### src/rtl/cmd_mux_queue.sv
// cmd_mux_queue: gathers commands from NUM_CH four-phase req/ack sources, arbitrates
// one per cycle (round-robin or fixed priority) into a show-ahead FIFO tagged with the
// source channel, and presents the FIFO head to a single downstream consumer.
module cmd_mux_queue #(
  parameter int CMD_WIDTH = 16,
  parameter int NUM_CH    = 4,
  parameter int DEPTH     = 8,
  parameter int PRIO_MODE = 0,
  localparam int CH_W     = $clog2(NUM_CH),
  localparam int LVL_W    = $clog2(DEPTH + 1)
) (
  input  logic                        clk,
  input  logic                        rst,
  input  logic [NUM_CH*CMD_WIDTH-1:0] src_cmd,
  input  logic [NUM_CH-1:0]           src_req,
  output logic [NUM_CH-1:0]           src_ack,
  output logic [CMD_WIDTH-1:0]        dst_cmd,
  output logic [CH_W-1:0]             dst_ch,
  output logic                        dst_req,
  input  logic                        dst_ack,
  output logic [LVL_W-1:0]            fifo_level
);

  localparam int PTR_W = $clog2(DEPTH);
  localparam logic [LVL_W-1:0] FULL_LEVEL = LVL_W'(DEPTH);
  localparam logic [LVL_W-1:0] LVL_ONE    = LVL_W'(1);
  localparam logic [PTR_W-1:0] PTR_ONE    = PTR_W'(1);
  localparam logic [CH_W-1:0]  LAST_CH    = CH_W'(NUM_CH - 1);

  typedef enum logic {IDLE, ACK} ch_state_t;

  ch_state_t            state [NUM_CH];
  logic [NUM_CH-1:0]    eligible;
  logic [CMD_WIDTH-1:0] src_slice [NUM_CH];
  logic                 gnt_valid;
  logic [CH_W-1:0]      gnt_idx;
  logic [CH_W-1:0]      cand;
  logic [CH_W-1:0]      last_gnt;
  logic [CMD_WIDTH-1:0] mem_cmd [DEPTH];
  logic [CH_W-1:0]      mem_ch [DEPTH];
  logic [PTR_W-1:0]     wr_ptr;
  logic [PTR_W-1:0]     rd_ptr;
  logic                 pop;

  // A channel competes only while idle with its request raised; also unpack commands.
  always_comb begin
    eligible = '0;
    for (int i = 0; i < NUM_CH; i++) begin
      eligible[i]  = (state[i] == IDLE) && src_req[i];
      src_slice[i] = src_cmd[i*CMD_WIDTH +: CMD_WIDTH];
    end
  end

  // Pick one winner; scanning from lowest to highest priority lets the last hit win.
  always_comb begin
    gnt_valid = 1'b0;
    gnt_idx   = '0;
    cand      = '0;
    if (fifo_level < FULL_LEVEL) begin
      for (int k = NUM_CH; k >= 1; k--) begin
        if (PRIO_MODE != 0) cand = CH_W'(k - 1);
        else                cand = CH_W'((int'(last_gnt) + k) % NUM_CH);
        if (eligible[cand]) begin
          gnt_valid = 1'b1;
          gnt_idx   = cand;
        end
      end
    end
  end

  assign dst_req = (fifo_level != '0);
  assign pop     = dst_req && dst_ack;
  assign dst_cmd = dst_req ? mem_cmd[rd_ptr] : '0;
  assign dst_ch  = dst_req ? mem_ch[rd_ptr]  : '0;

  // Per-channel handshake FSM: grant raises ack, ack holds until the source drops req.
  always_ff @(posedge clk) begin
    for (int i = 0; i < NUM_CH; i++) begin
      if (rst) begin
        state[i]   <= IDLE;
        src_ack[i] <= 1'b0;
      end else begin
        case (state[i])
          IDLE: if (gnt_valid && (gnt_idx == CH_W'(i))) begin
            state[i]   <= ACK;
            src_ack[i] <= 1'b1;
          end
          ACK: if (!src_req[i]) begin
            state[i]   <= IDLE;
            src_ack[i] <= 1'b0;
          end
          default: begin
            state[i]   <= IDLE;
            src_ack[i] <= 1'b0;
          end
        endcase
      end
    end
  end

  // FIFO storage needs no reset since outputs are masked while empty.
  always_ff @(posedge clk) begin
    if (gnt_valid && !rst) begin
      mem_cmd[wr_ptr] <= src_slice[gnt_idx];
      mem_ch[wr_ptr]  <= gnt_idx;
    end
  end

  // Pointers, occupancy and round-robin history; a same-cycle push and pop cancel.
  always_ff @(posedge clk) begin
    if (rst) begin
      last_gnt   <= LAST_CH;
      wr_ptr     <= '0;
      rd_ptr     <= '0;
      fifo_level <= '0;
    end else begin
      if (gnt_valid) begin
        last_gnt <= gnt_idx;
        wr_ptr   <= wr_ptr + PTR_ONE;
      end
      if (pop) rd_ptr <= rd_ptr + PTR_ONE;
      case ({gnt_valid, pop})
        2'b10:   fifo_level <= fifo_level + LVL_ONE;
        2'b01:   fifo_level <= fifo_level - LVL_ONE;
        default: fifo_level <= fifo_level;
      endcase
    end
  end

endmodule

### config.mk
export PLATFORM = asap7
export DESIGN_NAME = cmd_mux_queue
export DESIGN_NICKNAME = d
export VERILOG_FILES = /design/src/rtl/cmd_mux_queue.sv
export SDC_FILE = /design/constraint.sdc
export NUM_CORES = 1
export LEC_CHECK = 0
export BUFFER_PORTS_ARGS = -buffer_cell BUFx3_ASAP7_75t_R
export CAP_MARGIN = 15
export CORE_MARGIN = 1
export CORE_UTILIZATION = 55
export CORNER = WC
export DETAILED_ROUTE_END_ITERATION = 16
export GPL_TIMING_DRIVEN = 0
export PLACE_DENSITY = 0.87
export SLEW_MARGIN = 20
export SYNTH_ARGS = -nofsm -noshare
export SYNTH_HDL_FRONTEND = slang
export SYNTH_SLANG_ARGS = --single-unit
### constraint.sdc
# times in ps, capacitances in fF
create_clock -name clk -period 808 [get_ports clk]
set_clock_uncertainty 20 [all_clocks]
set_input_delay 242.4 -clock clk [delete_from_list [all_inputs] [get_ports clk]]
set_output_delay 242.4 -clock clk [all_outputs]
set_load 0.5 [all_outputs]
### asap7_excerpts/config.mk
# From asap7/config.mk (excerpt)
# The design's config.mk overrides what is set with ?=.
export DONT_USE_CELLS          = *x1p*_ASAP7* *xp*_ASAP7*
export DONT_USE_CELLS          += SDF* ICG*
export IO_PLACER_H             ?= M4
export IO_PLACER_V             ?= M5
export PLACE_DENSITY ?= 0.60
export MIN_ROUTING_LAYER       ?= M2
export MIN_CLK_ROUTING_LAYER   ?= M4
export MAX_ROUTING_LAYER       ?= M7
### asap7_excerpts/tech.lef
# From asap7/lef/asap7_tech_1x_201209.lef (excerpt)
LAYER M2
  TYPE ROUTING ;
  DIRECTION HORIZONTAL ;
  WIDTH 0.018 ;
  PITCH 0.045 0.036 ;
END M2
LAYER M3
  TYPE ROUTING ;
  DIRECTION VERTICAL ;
  PITCH 0.036 ;
  WIDTH 0.018 ;
END M3
LAYER M4
  TYPE ROUTING ;
  DIRECTION HORIZONTAL ;
  PITCH 0.048 ;
  WIDTH 0.024 ;
END M4
LAYER M5
  TYPE ROUTING ;
  DIRECTION VERTICAL ;
  PITCH 0.048 ;
  WIDTH 0.024 ;
END M5
LAYER M6
  TYPE ROUTING ;
  DIRECTION HORIZONTAL ;
  PITCH 0.064 ;
  WIDTH 0.032 ;
END M6
LAYER M7
  TYPE ROUTING ;
  DIRECTION VERTICAL ;
  PITCH 0.064 ;
  WIDTH 0.032 ;
  TYPE ROUTING ;
  DIRECTION VERTICAL ;
END M7
# From asap7/lef/asap7sc7p5t_28_R_1x_220121a.lef (excerpt)
SITE asap7sc7p5t
  CLASS CORE ;
  SIZE 0.054 BY 0.270 ;
END asap7sc7p5t
### asap7_excerpts/setRC.tcl
# From asap7/setRC.tcl (excerpt)
# Resistance in kohm and capacitance in fF, per um of wire. Final timing uses extracted values instead.
set_layer_rc -layer M2 -resistance 4.62311E-02 -capacitance 1.84542E-01
set_layer_rc -layer M3 -resistance 3.63251E-02 -capacitance 1.53955E-01
set_layer_rc -layer M4 -resistance 2.03083E-02 -capacitance 1.89434E-01
set_layer_rc -layer M5 -resistance 1.93005E-02 -capacitance 1.71593E-01
set_layer_rc -layer M6 -resistance 1.18619E-02 -capacitance 1.76146E-01
set_layer_rc -layer M7 -resistance 1.25311E-02 -capacitance 1.47030E-01
set_wire_rc -signal -resistance 3.23151E-02 -capacitance 1.73323E-01
set_wire_rc -clock -resistance 5.13971E-02 -capacitance 1.44549E-01
### asap7_excerpts/cells.lib
/* An excerpt, not the whole library; the values are those that the flow read. It holds, for a
   selection of cell families, the type with the most total area after synthesis of run 1. Some
   cells of the worst setup path after synthesis of run 1 are included. Some of that path's arcs
   have their delay table, with only the index points near the path's slews and loads. Of an arc's
   conditions, only those that set its delay on the path are kept. Further tables are examples, with
   their first few index points only. Units and nominal conditions, the same in each file, are given
   once. Other cells, attributes and tables are omitted. */
/* asap7/lib/NLDM/asap7sc7p5t_AO_RVT_SS_nldm_211120.lib.gz */
library (asap7sc7p5t_AO_RVT_SS_nldm_211120) {
  delay_model : table_lookup;
  capacitive_load_unit (1,ff);
  leakage_power_unit : "1pW";
  time_unit : "1ps";
  voltage_unit : "1V";
  nom_temperature : 100;
  nom_voltage : 0.63;
  operating_conditions (PVT_0P63V_100C) {
    process : 1;
    temperature : 100;
    voltage : 0.63;
  }
  lu_table_template (delay_template_7x7_x1) {
    variable_1 : input_net_transition;
    variable_2 : total_output_net_capacitance;
  }
  cell (AO21x2_ASAP7_75t_R) {
    area : 0.10206;
    leakage_power () {
      value : 2239.41;
    }
    pin (Y) {
      direction : output;
      function : "(A1 * A2) + (B)";
      timing () {
        related_pin : "A1";
        timing_sense : positive_unate;
        timing_type : combinational;
        cell_fall (delay_template_7x7_x1) {
          index_1 ("10, 20, 40, 80");
          index_2 ("1.44, 2.88");
          values ( \
            "38.3347, 43.5485", \
            "40.9949, 46.3296", \
            "47.3622, 52.8475", \
            "58.1453, 63.6207" \
          );
        }
      }
    }
    pin (A1) {
      direction : input;
      capacitance : 0.514953;
    }
    pin (A2) {
      direction : input;
      capacitance : 0.529686;
    }
    pin (B) {
      direction : input;
      capacitance : 0.530288;
    }
  }
}
/* asap7/lib/NLDM/asap7sc7p5t_INVBUF_RVT_SS_nldm_220122.lib.gz */
library (asap7sc7p5t_INVBUF_RVT_SS_nldm_211120) {
  lu_table_template (delay_template_7x7_x1) {
    variable_1 : input_net_transition;
    variable_2 : total_output_net_capacitance;
  }
  cell (BUFx6f_ASAP7_75t_R) {
    area : 0.1458;
    pin (Y) {
      direction : output;
      function : "A";
      timing () {
        related_pin : "A";
        timing_sense : positive_unate;
        timing_type : combinational;
        cell_fall (delay_template_7x7_x1) {
          index_1 ("20, 40");
          index_2 ("2.88, 5.76, 11.52");
          values ( \
            "28.8082, 32.1925, 37.8381", \
            "35.6888, 39.0962, 44.7122" \
          );
        }
      }
    }
    pin (A) {
      direction : input;
      capacitance : 1.11924;
    }
  }
}
/* asap7/lib/NLDM/asap7sc7p5t_OA_RVT_SS_nldm_211120.lib.gz */
library (asap7sc7p5t_OA_RVT_SS_nldm_211120) {
  lu_table_template (delay_template_7x7_x1) {
    variable_1 : input_net_transition;
    variable_2 : total_output_net_capacitance;
  }
  power_lut_template (power_template_7x7_x1) {
    variable_1 : input_transition_time;
    variable_2 : total_output_net_capacitance;
  }
  cell (OA211x2_ASAP7_75t_R) {
    area : 0.11664;
    leakage_power () {
      value : 2244.72;
    }
    pin (Y) {
      direction : output;
      function : "(A1 * B * C) + (A2 * B * C)";
      timing () {
        related_pin : "B";
        timing_sense : positive_unate;
        timing_type : combinational;
        when : "(A1 * A2 * C)";
        cell_fall (delay_template_7x7_x1) {
          index_1 ("20, 40");
          index_2 ("1.44, 2.88");
          values ( \
            "57.5715, 63.7942", \
            "64.5959, 70.8144" \
          );
        }
      }
      internal_power () {
        related_pin : "C";
        when : "(!A1 * A2 * B)";
        rise_power (power_template_7x7_x1) {
          index_1 ("5, 10");
          index_2 ("1.44, 2.88, 5.76");
          values ( \
            "0.144204, 0.147983, 0.153356", \
            "0.143526, 0.147316, 0.152739" \
          );
        }
      }
    }
    pin (A1) {
      direction : input;
      capacitance : 0.452518;
    }
    pin (A2) {
      direction : input;
      capacitance : 0.481403;
    }
    pin (B) {
      direction : input;
      capacitance : 0.364942;
    }
    pin (C) {
      direction : input;
      capacitance : 0.375156;
    }
  }
}
/* asap7/lib/NLDM/asap7sc7p5t_SEQ_RVT_SS_nldm_220123.lib */
library (asap7sc7p5t_SEQ_RVT_SS_nldm_220123) {
  power_lut_template (passive_power_template_7x1) {
    variable_1 : input_transition_time;
  }
  cell (DFFHQNx1_ASAP7_75t_R) {
    area : 0.2916;
    leakage_power () {
      value : 3148.24;
    }
    pin (QN) {
      direction : output;
      function : "IQN";
    }
    pin (CLK) {
      direction : input;
      capacitance : 0.446638;
      internal_power () {
        when : "(!D * !QN)";
        fall_power (passive_power_template_7x1) {
          index_1 ("5, 10, 20");
          values ( \
            "0.451302, 0.449199, 0.445102" \
          );
        }
      }
    }
    pin (D) {
      direction : input;
      capacitance : 0.524726;
    }
    ff (IQN,IQNN) {
      clocked_on : "CLK";
      next_state : "!D";
    }
  }
}
/* asap7/lib/NLDM/asap7sc7p5t_SIMPLE_RVT_SS_nldm_211120.lib.gz */
library (asap7sc7p5t_SIMPLE_RVT_SS_nldm_211120) {
  lu_table_template (delay_template_7x7_x1) {
    variable_1 : input_net_transition;
    variable_2 : total_output_net_capacitance;
  }
  cell (AND2x2_ASAP7_75t_R) {
    area : 0.08748;
    pin (Y) {
      direction : output;
      function : "(A * B)";
      timing () {
        related_pin : "B";
        timing_sense : positive_unate;
        timing_type : combinational;
        cell_fall (delay_template_7x7_x1) {
          index_1 ("5, 10");
          index_2 ("2.88, 5.76");
          values ( \
            "33.1928, 41.1152", \
            "34.8366, 42.7967" \
          );
        }
      }
    }
    pin (A) {
      direction : input;
      capacitance : 0.447496;
    }
    pin (B) {
      direction : input;
      capacitance : 0.490388;
    }
  }
  cell (NAND2x1_ASAP7_75t_R) {
    area : 0.08748;
    leakage_power () {
      value : 1019.9;
    }
    pin (Y) {
      direction : output;
      function : "(!A) + (!B)";
    }
    pin (A) {
      direction : input;
      capacitance : 0.924899;
    }
    pin (B) {
      direction : input;
      capacitance : 0.924444;
    }
  }
  cell (NOR2x1_ASAP7_75t_R) {
    area : 0.08748;
    leakage_power () {
      value : 1352.53;
    }
    pin (Y) {
      direction : output;
      function : "(!A * !B)";
    }
    pin (A) {
      direction : input;
      capacitance : 0.940205;
    }
    pin (B) {
      direction : input;
      capacitance : 0.955654;
    }
  }
  cell (OR3x2_ASAP7_75t_R) {
    area : 0.10206;
    pin (Y) {
      direction : output;
      function : "(A) + (B) + (C)";
      timing () {
        related_pin : "C";
        timing_sense : positive_unate;
        timing_type : combinational;
        cell_fall (delay_template_7x7_x1) {
          index_1 ("10, 20");
          index_2 ("1.44, 2.88, 5.76, 11.52");
          values ( \
            "55.4343, 61.8733, 71.9907, 88.7301", \
            "57.408, 63.8102, 73.986, 90.7058" \
          );
        }
      }
    }
    pin (A) {
      direction : input;
      capacitance : 0.54974;
    }
    pin (B) {
      direction : input;
      capacitance : 0.50876;
    }
    pin (C) {
      direction : input;
      capacitance : 0.538296;
    }
  }
}
; Word level (Yosys, flattened, before mapping)
; Memory sizes are Yosys's and may differ from the RTL's. A register that Yosys moved wholly into a read port is not among the register bits.
; Cells that the tools add are included.
[word_totals]
reg_bits = 16
latchBits = 0
ram_bits = 148
romBits = 0
in_bits = 71
out_inout_bits = 27
wordCells = 153
n_memories = 3
[memory_table]
columns = memory, depth, word_bits, read_ports, rd_clocked_by_memory_dff, wr, line
row1 = mem_cmd, 8, 16, 1, 1, 1, 39  ; logic [CMD_WIDTH-1:0] mem_cmd [DEPTH];
row2 = mem_ch, 8, 2, 1, 1, 1, 40  ; logic [CH_W-1:0] mem_ch [DEPTH];
row3 = state, 4, 1, 4, 0, 4, 32  ; ch_state_t state [NUM_CH];
[op_classes]
n_addsub = 8
mul = 0
n_div = 0
n_lt_le_gt_ge = 6
n_eq_ne = 13
shifts = 0
muxes = 84
n_bitwise = 13
reduce_logical = 18
[op_table]
columns = op, count
row1 = 1-bit two-way mux, 61
row2 = 16-bit two-way mux, 3
row3 = 16-bit binary-select mux with 2-bit select, 1
row4 = "2-bit by 3-bit less-than comparator with 1-bit output, second input constant", 4
row5 = 2-bit two-way mux, 6
row6 = 3-bit two-way mux, 4
row7 = 1-bit logical AND, 10
row8 = 1-bit binary-select mux with 2-bit select, 4
row9 = "2-bit by 1-bit != test with 1-bit output, second input constant", 4
row10 = "2-bit != test, second input constant", 4
row11 = 1-bit OR, 8
row12 = 1-bit case mux with 2 select lines, 4
row13 = 4-bit case mux with 2 select lines, 1
row14 = 2-bit AND reduction, 4
row15 = "3-bit by 1-bit adder with 3-bit output, second input constant", 2
row16 = "2-bit == test, second input constant", 3
row17 = "2-bit by 1-bit adder with 2-bit output, second input constant", 2
row18 = "2-bit adder, second input constant", 2
row19 = "4-bit by 1-bit adder with 4-bit output, second input constant", 1
row20 = "2-bit by 1-bit == test with 1-bit output, second input constant", 2
row21 = "4-bit less-than comparator, second input constant", 1
row22 = 1-bit NOT, 4
row23 = 4-bit nonzero test, 1
row24 = "4-bit by 1-bit subtractor with 4-bit output, second input constant", 1
row25 = other kinds (5), 5

; Depth between registers and ports, before layout
; Gate-level depths: netlist of run 1.
[logic_depth]
ltp_word = 17
mapped_depth = 10
ltp_nobuf = 9

; Worst setup path after synthesis of run 1
; OpenSTA, ideal clock, no wires.
[synth_path]
path_kind = input port to flip-flop
startpoint = in src_req[0]
endpoint = mem mem_cmd[0][10]
setup_time_ps = 9.2
arrival_time_ps = 623.3
required_time_ps = 778.8
path_slack_ps = 155.5
path_stages = 8
path_buffers = 1
cell_sequence = AND2x2 > AO221x1 > BUFx6f > OR3x2 > OA211x2 > OA211x2 > AO21x2 > AO21x2
[synth_via]
elab_chain_cells = 12
elab_cells_between_ends = 26
[synth_rtl]
columns = item, line
row1 = start: declaration, 15  ; input logic [NUM_CH-1:0] src_req,
row2 = 1-bit logical AND (*), 49  ; eligible[i] = (state[i] == IDLE) && src_req[i];
row3 = 1-bit binary-select mux with 2-bit select, 63  ; if (eligible[cand]) begin
row4 = 1-bit two-way mux (not written as such), 63
row5 = 2-bit two-way mux (4 in a row), 63
row6 = 2-bit two-way mux, 59  ; if (fifo_level < FULL_LEVEL) begin
row7 = 2-bit NOT with 3-bit output (not written as such), 104  ; mem_cmd[wr_ptr] <= src_slice[gnt_idx];
row8 = 16-bit binary-select mux with 2-bit select, 104
row9 = 16-bit two-way mux (not written as such) (2 in a row), 104
row10 = end: declaration, 39
; Mark *: on every way between the ends. The rest lies on a longest branch, timed or not. The select of a mux whose other input is x is not followed.

; Cells and area after synthesis of run 1, for the excerpt's cell types
[synth_cells_by_type]
columns = lib_cell, count, area_um2
row1 = DFFHQNx1, 167, 48.697
row2 = OA211x2, 114, 13.297
row3 = NOR2x1, 134, 11.722
row4 = NAND2x1, 98, 8.573
row5 = AO21x2, 72, 7.348
row6 = AND2x2, 22, 1.925
row7 = OR3x2, 5, 0.510
row8 = BUFx6f, 3, 0.437
row9 = types not in the excerpt (31), 440, 38.054
row10 = all cells, 1055, 130.564

; Slew, load and delay along the worst setup path after synthesis of run 1
; OpenSTA, ideal clock, no wires.
[synth_launch]
path_kind = input port to flip-flop
port_arrival_ps = 242.4
[synth_arcs]
columns = lib_cell, pins, edge_in_out, input_slew_ps, load_fF, cell_delay_ps
row1 = AND2x2, B -> Y, fall -> fall, 0.0, 3.17, 32.3
row2 = AO221x1, A1 -> Y, fall -> fall, 24.7, 1.12, 51.0
row3 = BUFx6f, A -> Y, fall -> fall, 23.2, 6.70, 34.2
row4 = OR3x2, C -> Y, fall -> fall, 18.7, 3.24, 64.8
row5 = OA211x2, B -> Y, fall -> fall, 32.6, 0.48, 57.9
row6 = OA211x2, A2 -> Y, fall -> fall, 19.6, 0.53, 48.5
row7 = AO21x2, B -> Y, fall -> fall, 19.8, 4.10, 51.1
row8 = AO21x2, A1 -> Y, fall -> fall, 31.0, 0.52, 41.0
[synth_path_end]
arrival_time_ps = 623.3
required_time_ps = 778.8
path_slack_ps = 155.5

==> impl_results.md, run 1 <==
* GR Util M4 at 2.95%
* Crit path arrival time at 525 ps
* Compound-Gate Fraction of Synth Area at 28.4%
* R2R depth at 10
* M4 wire len at 334 um
* Antenna-violating nets left at 0
* Simple-gate area share of the yosys netlist at 24.8%
* Total negative slack at 0 ps
* Number of port buffers at 96
* DRC at 0
* Number of global-route vias before repair at 9159
* Yosys reg bits at 167
* Xor/xnor cell area share of the yosys netlist at 0.737%
* Clock root buffer: BUFx4
* First-iteration detailed-routing DRC count at 231
* Max-Cap Viols at 0
* Outcome: finished clean
* Fin crit share at 97.5%
* TritonRoute pass-1 iters at 5
* IO Count at 98
* Remaining global-route overflow at 0
* Routed WL at 2.93 mm
* Area grow syn2layout at 15.2%
* WL M2 at 1.04 mm
* RSZ-0062 raised after global routing: false
* Most common cell after layout, fill and taps aside: DFFHQNx1
* Post-DP HPWL at 2.16 mm
* Hold buffers post-CTS at 0
* Main combinational cell family by area after synthesis: compound AO/OA/AOI/OAI gates
* Slew headroom at 63.5%
* First-pass GRT wire length at 4.58 mm
* Number of distinct library cells after synthesis at 39
* Fill count at 1116
* Synth Cell Area at 131 um^2
* Critical Path Sink Type: output pin
* Die area at 303 um^2
* Core area at 232 um^2
* Slew Limit Fails at 0
* Via count at 10000
* CTS sink cnt at 167
* P per Cell Area at 7930 nW/um^2
* Die height at 17.4 um
* Critical path type: reg -> out
* Tightest Hold Check Type: reg -> reg
* Cells after Synth at 1055
* Final hold viol count at 0
* Critical Path RT at 546 ps
* Crit Reg-Reg Endpoint: mem_cmd[7][6]
* Critical Path Start Type: flip-flop
* Fmax at 1270 MHz
* Row count at 56
* Nets at 1245
* M2 Resource Use GR at 27.0%
* DR WL/cell at 2.25 um
* Reg-to-reg startpoint: last_gnt[0]
* Share of cells above drive strength 1 at 40.9%
* Net Count, Synth at 1127
* R2r setup slk at 220 ps
* Syn Area/Cell at 0.124 um^2
* Commonest non-fill, non-tap cells in the layout: DFFHQNx1, NOR2x1, OA211x2
* CTS tree: built
* H-tree levels at 4
* Crit path capture: dst_cmd[4]
* Tot GR Track Use at 11.7%
* Tmin final at 788 ps
* Adder-Cell Fraction of Synth Area at 0.156%
* Largest net degree at the start of global routing at 19
* Initial Util at 56.3%
* Register area share after synthesis at 37.3%
* Layer with the highest usage: M2
* Final Setup Violations at 0
* Min-delay src: src_ack[2]
* Yosys warns at 1
* M3 wire length at 1.46 mm
* Worst vdd ir at 2.99 mV
* M3 global-route usage at 24.3%
* CP max FO at 10
* WHS at 76.3 ps
* Worst-Margin Slew at 117 ps
* Diode count at 0
* Worst skew pair latency at 126 ps
* GP Congestion at 0.599
* Vias per Instance at 7.74
* CTS Buffer Depth at 2
* Chip Width at 17.4 um
* Clk pin slew, worst setup/hold paths at 27 ps
* P_leak at 1.81 uW
* Cts bufs inserted at 17
synth_stat cells:
cell type  count  area (um^2)
BUFx3          6        0.525
INVx2          1       0.0583
INVx1         98         4.29
OA21x2        25         2.55
OA31x2         2        0.437
NOR3x2         1        0.292
FAx1           1        0.204
OR4x1          3        0.306
NAND2x1       98         8.57
AND3x1        30         2.62
AO21x2        72         7.35
AOI22x1       11         1.60
XOR2x2         1        0.160
DFFHQNx1     167         48.7
AO32x1         3        0.350
OR3x2          5        0.510
OR3x1         40         3.50
AO221x1        2        0.292
AOI211x1       2        0.350
AND2x2        22         1.92
AOI221x1       1        0.204
OR2x2          3        0.262
AND3x4         1        0.204
BUFx12f        1        0.262
AO21x1        82         7.17
XNOR2x2        5        0.802
NOR2x1       134         11.7
OR5x1          1        0.117
OAI21x1        2        0.233
AO211x2        8         1.87
AND4x1        16         1.63
AOI21x1       10         1.17
OA211x2      114         13.3
BUFx6f         3        0.437
AND5x1         2        0.233
AO31x2         1        0.233
NOR2x2         2        0.292
BUFx2         78         5.69
AND2x4         1        0.146
what timing repair did:
| item | 4_1_cts | 5_1_grt |
|---|---|---|
| endpoints found under the setup margin | 18 | 11 |
| pin swaps | 0 | 0 |
| gates resized for setup | 4 | 6 |
| setup buffers | 0 | 3 |
metrics by stage:
stage                     power [uW]  setup WS, ps  instances  area [um^2]  util (%)
after floorplan                  896           156       1055          131         -
after global placement           997          79.1       1263          142      61.3
after detailed placement        1000          76.2       1263          142      61.3
after CTS                       1190          12.1       1295          150      64.8
after global routing            1230          3.66       1298          150      64.9
final                           1190          20.3       1298          150      64.9
critical path, stage by stage (launching register included):
cell,delay [ps]
DFFHQNx2,117
INVx2,49
BUFx2,57
OA211x2,61
OR3x1,51
AND3x1,32
BUFx3,28
power breakdown:
part	leakage, uW	internal [uW]	switching, uW
Combinational	1.17	312	288
Sequential	0.518	344	60.5
Clock	0.120	99.9	87.2
logic make-up (layout without fill, tap and decap cells):
group | Yosys count | after routing
DFF | 167 | 167
buffers and inverters | 187 | 318
and+or+nand+nor | 359 | 359
AOI/OAI and AO/OA | 335 | 335
xor gates and xnor gates | 6 | 6
adders and majority gates | 1 | 1
final cells by class:
cell class | count | area, um^2 | area share (%)
Timing Repair Buffer | 99 | 8.62 | 5.73
Tap cell | 112 | 3.27 | 2.17
Sequential cell | 167 | 48.7 | 32.4
Buffer | 88 | 7.04 | 4.68
Multi-Input combinational cell | 701 | 70.6 | 46.9
Inverter | 99 | 4.36 | 2.90
Clock inverter | 12 | 3.50 | 2.33
Clock buffer | 20 | 4.36 | 2.90
worst min path at each step:
stage                      end  slack [ps]  cells after the start
floorplan           src_ack[2]          72                      3
global placement    src_ack[2]          74                      3
detailed placement  src_ack[2]          77                      3
CTS                 src_ack[2]          77                      3
global route        src_ack[2]          80                      3
finish              src_ack[2]          76                      3
state kept, by name (all words and copies together), names as in the netlist, named ones only:
name and cells:
fifo_level 4, src_ack 4, mem_ch 16, last_gnt 2, wr_ptr 3, mem_cmd 128
rd_ptr 3, state 4
routing by layer:
| metal | vias up | share of wire [%] |
|---|---|---|
| M1 | 3831 | - |
| M2 | 5436 | 36 |
| M3 | 689 | 50 |
| M4 | 90 | 11 |
| M5 | 0 | 3.1 |
| M6 | 0 | 0 |
| M7 | - | 0 |
(Power assumes the default switching activity.)
==> run 2: changes to the inputs <==
--- a/config.mk
+++ b/config.mk
@@ -5,6 +5,7 @@
 export SDC_FILE = /design/constraint.sdc
 export NUM_CORES = 1
 export LEC_CHECK = 0
+export ABC_AREA = 1
 export BUFFER_PORTS_ARGS = -buffer_cell BUFx3_ASAP7_75t_R
 export CAP_MARGIN = 15
 export CORE_MARGIN = 1
@@ -12,7 +13,7 @@
 export CORNER = WC
 export DETAILED_ROUTE_END_ITERATION = 16
 export GPL_TIMING_DRIVEN = 0
-export PLACE_DENSITY = 0.87
+export PLACE_DENSITY = 0.86
 export SLEW_MARGIN = 20
 export SYNTH_ARGS = -nofsm -noshare
 export SYNTH_HDL_FRONTEND = slang
==> impl_results.md, run 2 <==
* Outcome: finished clean
* Reg-to-reg startpoint: last_gnt[0]
* Top-count cell post-synth: AO21x1
* Crit path arrival time at 521 ps (-4 ps)
* First-pass GRT wire length at 4.37 mm (-4.4%)
* Worst hold path depth at 3 (unchanged)
* Top cell type's share of synthesized area at 35.5% (-1.8 points)
* Number of distinct library cells after synthesis at 36 (-7.7%)
* Yosys reg bits at 167 (unchanged)
* Commonest non-fill, non-tap cells in the layout: AO21x1, AOI21x1, DFFHQNx1
* H-tree levels at 4 (unchanged)
* Via count at 9388 (-6.5%)
* WL M2 at 997 um (-4.4%)
* Fill count at 1212 (+8.6%)
* Worst-Margin Slew at 113 ps (-3.62 ps)
* Die area at 316 um^2 (+4.4%)
* Row count at 58 (+3.6%)
* M4 wire len at 309 um (-7.5%)
* R2r setup slk at 196 ps (-24 ps)
* Area leader, netlist: DFFHQNx1
* Vias per Instance at 7.19 (-7.1%)
* Number of global-route vias before repair at 8722 (-4.8%)
* CP max stage delay at 88 ps (-28 ps)
* Post-synth top flop: DFFHQNx1
* Share of cells above drive strength 1 at 29.0% (-12 points)
* Net Count, Synth at 1133 (+0.53%)
* Hold Path End: src_ack[2]
* Crit Reg-Reg Endpoint: mem_cmd[0][0]
* Remaining global-route overflow at 0 (unchanged)
* Clk pin slew, worst setup/hold paths at 27 ps (about the same)
* Tot GR Track Use at 10.5% (-1.2 points)
* Nets at 1249 (+0.32%)
* Hold buffers post-CTS at 0 (unchanged)
* Min-delay src: src_ack[2]
* Critical path type: reg -> out
* Number of port buffers at 97 (+1.0%)
* Post-DP HPWL at 2.13 mm (-1.4%)
* DR WL/cell at 2.07 um (-8.2%)
* Setup Buffers After CTS at 0 (unchanged)
* Yosys warns at 1 (unchanged)
* Cells after Synth at 1061 (+0.57%)
* Register area share after synthesis at 35.5% (-1.8 points)
* Top cells by area, synth: DFFHQNx1, AOI21x1, AO21x1, AND2x2, NOR2x1
* Fin crit share at 96.9% (-0.55 points)
* Crit path top cell by count: BUFx2
* Async SR Flop Fraction at 0% (unchanged)
* Clock root buffer: BUFx4
* First-iteration detailed-routing DRC count at 158 (-32%)
* Cts bufs inserted at 17 (unchanged)
* IO Count at 98 (unchanged)
* Worst skew pair latency at 127 ps (about the same)
* Diode count at 0 (unchanged)
* Antenna-violating nets left at 0 (unchanged)
* Critical Path Sink Type: output pin
* Routed WL at 2.70 mm (-7.6%)
* Initial Util at 55.7% (-0.61 points)
* CP max stage cell: DFFHQNx1
* Biggest register: mem_cmd
* Tightest Hold Check Type: reg -> reg
* Critical Path RT at 546 ps (about the same)
* Critical Path Start Type: flip-flop
* Tmin final at 783 ps (-4.45 ps)
* Most common cell after layout, fill and taps aside: AO21x1
* Max reg flops at 128 (unchanged)
* Max-Cap Viols at 0 (unchanged)
* R2R depth at 11 (+1)
* Syn Area/Cell at 0.129 um^2 (+4.4%)
* Slew headroom at 64.7% (+1.1 points)
* Commonest cells post-synth: AO21x1, AOI21x1, DFFHQNx1
* Top flop regs: mem_cmd: 128 flops, mem_ch: 16 flops
* GP Congestion at 0.552 (-8.0%)
* Fmax at 1280 MHz (+0.57%)
* Largest net degree at the start of global routing at 17 (-2)
* CTS tree: built
* M3 wire length at 1.36 mm (-6.5%)
* Chip Width at 17.8 um (+2.2%)
* DRC at 0 (unchanged)
* Final WS setup at 24.7 ps (+4.45 ps)
* Resized cells post-CTS at 2 (-2)
* Crit-path cells: AND3x1 > AND2x2 > BUFx2 > BUFx2 > AOI21x1 > BUFx3
* Core area at 246 um^2 (+6.1%)
* CTS sink cnt at 167 (unchanged)
* RSZ-0062 raised after global routing: false
* CP max FO at 10 (unchanged)
* Final Setup Violations at 0 (unchanged)
* Slew Limit Fails at 0 (unchanged)
* Area grow syn2layout at 13.3%
* Final hold viol count at 0 (unchanged)
* Dpl ws at 66.6 ps (-9.58 ps)
* Die height at 17.8 um (+2.2%)
* TritonRoute pass-1 iters at 3 (-2)
* Synth Cell Area at 137 um^2 (+5.0%)
* Total negative slack at 0 ps (unchanged)
* CTS Buffer Depth at 2 (unchanged)
-- run 2: changes by cell type in the layout (fill, tap and decap cells not counted), sizes merged, moves of 46 or more --
cell / delta
AND2: +68
AO21: +50
AOI21: +187
NAND2: -71
NOR2: -46
OA211: -114
OAI21: +46
-- run 2: kinds of logic (layout without fill, tap and decap cells) --
logic type / after synthesis / after routing / share of synthesized area (%)
AOI/OAI and AO/OA: 461 / 461 / 35.0
and+or+nand+nor: 262 / 262 / 20.1
DFF: 167 / 167 / 35.5
xor gates and xnor gates: 2 / 2 / 0.245
adders and majority gates: 1 / 1 / 0.149
buffers and inverters: 168 / 297 / 9.02
-- run 2: routing by layer --
metal  vias up  GRT usage [%]  part of all wire (%)
M1        3777              -                     -
M2        5028           24.3                    37
M3         537           22.0                    50
M4          46           3.34                    11
M5           0           1.58                   1.2
M6           0              0                     0
M7           -              0                     0
-- run 2: area by class of cell --
class                      count  area [um^2]  area share [%]
clock inverter                11         1.81            1.16
tap                          116         3.38            2.18
buffer                        79         8.37            5.39
sequential                   167         48.7            31.4
inverter                      89         4.08            2.63
multi-input combinational    726         76.0            49.0
clock buffer                  21         4.42            2.85
timing repair buffer          97         8.49            5.47
-- run 2: metrics by stage --
stage | cells | hold WS [ps] | util, % | instance area, um^2
final | 1306 | 73.5 | 63.1 | 155
after global placement | 1274 | 73.7 | 60.5 | 149
after global routing | 1306 | 78.3 | 63.1 | 155
after CTS | 1306 | 74.4 | 63.1 | 155
after floorplan | 1061 | 72.2 | - | 137
after detailed placement | 1274 | 74.2 | 60.5 | 149
-- run 2: worst max-delay path by stage --
stage / cells after the start / end / startpoint
floorplan: 11 / state[0] / src_req[3]
global route: 6 / dst_cmd[13] / fifo_level[2]
global placement: 12 / mem_cmd[0][6] / src_req[3]
CTS: 8 / dst_cmd[2] / flip-flop
detailed placement: 12 / mem_cmd[2][9] / src_req[3]
finish: 6 / dst_cmd[13] / fifo_level[0]
-- run 2: worst max-delay path: cells and delay by family, from the launching register on --
family          cells  cell delay (ps)
buf+inv             3              183
flops               1               88
simple gates        2               80
compound gates      1               35
Power of run 2 is left out: the tool's default activity adds up to more than one toggle a clock period on the data nets, which glitch-free logic cannot reach.
==> run 3: changes to the inputs <==
--- a/config.mk
+++ b/config.mk
@@ -11,6 +11,7 @@
 export CORE_MARGIN = 1
 export CORE_UTILIZATION = 55
 export CORNER = WC
+export CTS_BUF_LIST = BUFx8_ASAP7_75t_R
 export DETAILED_ROUTE_END_ITERATION = 16
 export GPL_TIMING_DRIVEN = 0
 export PLACE_DENSITY = 0.86
==> impl_results.md, run 3 (synthesized netlist as in run 2, its figures left out) <==
* First-iteration detailed-routing DRC count at 157 (-0.63%)
* Clock root buffer: BUFx8
* Total negative slack at 0 ps (unchanged)
* Tmin final at 766 ps (-17.3 ps)
* Critical Path Start Type: flip-flop
* H-tree levels at 4 (unchanged)
* Critical Path Sink Type: output pin
* Final Setup Violations at 0 (unchanged)
* Remaining global-route overflow at 0 (unchanged)
* Via count at 9277 (-1.2%)
* Diode count at 0 (unchanged)
* Row count at 58 (unchanged)
* Crit path top cell by count: AO21x1
* Post-DP HPWL at 2.13 mm (unchanged)
* Area grow syn2layout at 12.4%
* IO Count at 98 (unchanged)
* Critical Path RT at 546 ps (about the same)
* RSZ-0062 raised after global routing: false
* Tightest Hold Check Type: reg -> reg
* Crit path arrival time at 504 ps (-17 ps)
* Fmax at 1310 MHz (+2.3%)
* Crit-path cells: BUFx2 > INVx2 > BUFx2 > AO21x1 > AO21x1 > AO21x1 > AOI21x1 > BUFx3
* Core area at 246 um^2 (unchanged)
* Largest net degree at the start of global routing at 17 (unchanged)
* Max-Cap Viols at 0 (unchanged)
* Most common cell after layout, fill and taps aside: AO21x1
* CP max stage delay at 75 ps (-13 ps)
* Register Area at 48.7 um^2 (unchanged)
* Setup Buffers After CTS at 0 (unchanged)
* First-pass GRT wire length at 4.36 mm (-0.39%)
* CP max FO at 10 (unchanged)
* DR WL/cell at 2.06 um (-0.33%)
* Tot GR Track Use at 10.5% (-0.058 points)
* DRC at 0 (unchanged)
* Die area at 316 um^2 (unchanged)
* WL M2 at 998 um (+0.10%)
* Routed WL at 2.69 mm (-0.33%)
* CTS tree: built
* Vias per Instance at 7.10 (-1.2%)
* CTS sink cnt at 167 (unchanged)
* Critical path type: reg -> out
* Fin crit share at 94.8% (-2.1 points)
* Slew Limit Fails at 0 (unchanged)
* Share of cells above drive strength 1 at 29.0% (unchanged)
* CP max stage cell: DFFHQNx1
* Number of global-route vias before repair at 8709 (-0.15%)
* Cts bufs inserted at 17 (unchanged)
* Die height at 17.8 um (unchanged)
* Commonest non-fill, non-tap cells in the layout: AO21x1, AOI21x1, DFFHQNx1
* CP top delay family: buffers and inverters
* Slew headroom at 64.5% (-0.16 points)
* Max reg flops at 128 (unchanged)
* Clk pin slew, worst setup/hold paths at 29 ps (+3 ps)
* M3 wire length at 1.36 mm (-0.51%)
* Top flop regs: mem_cmd: 128 flops, mem_ch: 16 flops
* Worst skew pair latency at 93 ps (-34 ps)
* Antenna-violating nets left at 0 (unchanged)
* Resized cells post-CTS at 0 (-2)
* Fill count at 1222 (+0.83%)
* Chip Width at 17.8 um (unchanged)
* Number of port buffers at 97 (unchanged)
* Worst-Margin Slew at 114 ps (+0.523 ps)
* Nets at 1249 (unchanged)
* TritonRoute pass-1 iters at 4 (+1)
* WP buf/inv at 4 (+1)
* Multi-input gate area in the final layout at 76.0 um^2 (unchanged)
* CTS Buffer Depth at 2 (unchanged)
* Hold buffers post-CTS at 0 (unchanged)
* Final hold viol count at 0 (unchanged)
* Outcome: finished clean
* GP Congestion at 0.552 (unchanged)
* Initial Util at 55.7% (unchanged)
* M4 wire len at 302 um (-2.3%)
* Biggest register: mem_cmd
## run 3: changes by cell type in the layout (fill, tap and decap cells not counted), sizes merged
| cell | delta |
|---|---|
| BUF | -4 |
| INV | +4 |
## run 3: worst paths after layout
check | start | end | slack, ps | depth (start not counted)
max | flip-flop | dst_cmd[2] | 42 | 8
min | src_ack[2] | src_ack[2] | 73 | 3
min reg2reg | src_ack[2] | src_ack[2] | 73 | 3
max reg2reg | last_gnt[0] | mem_cmd[2][8] | 198 | 12
## run 3: final cells by class
cell class / instances / share of cell area (%)
Tap cell: 116 / 2.20
Buffer: 79 / 5.42
Clock buffer: 17 / 1.93
Multi-Input combinational cell: 726 / 49.4
Timing Repair Buffer: 97 / 5.51
Clock inverter: 15 / 1.34
Sequential cell: 167 / 31.6
Inverter: 89 / 2.63
## run 3: worst reg2reg max path, delay by kind of cell, from the launching register on
kind / cells / stage delay (ps)
flops: 1 / 113
compound gates: 5 / 170
simple gates: 3 / 103
buf+inv: 4 / 180
## run 3: per-stage QoR
step                hold WS, ps  util, %  area, um^2  worst slack, ps  instances
floorplan                  72.2        -         137              146       1061
global placement           73.7     60.5         149             66.4       1274
detailed placement         74.2     60.5         149             66.6       1274
CTS                        74.5     62.6         154             16.7       1306
global route               78.4     62.6         154             23.2       1306
finish                     73.5     62.6         154             42.1       1306
## run 3: per-layer routing
metal	track usage [%]	up-vias	share of wire, %
M1	-	3777	-
M2	24.3	4956	37
M3	21.8	492	50
M4	3.15	52	11
M5	1.65	0	1.3
M6	0	0	0
M7	0	-	0
Power of run 3 is left out for the same reason.
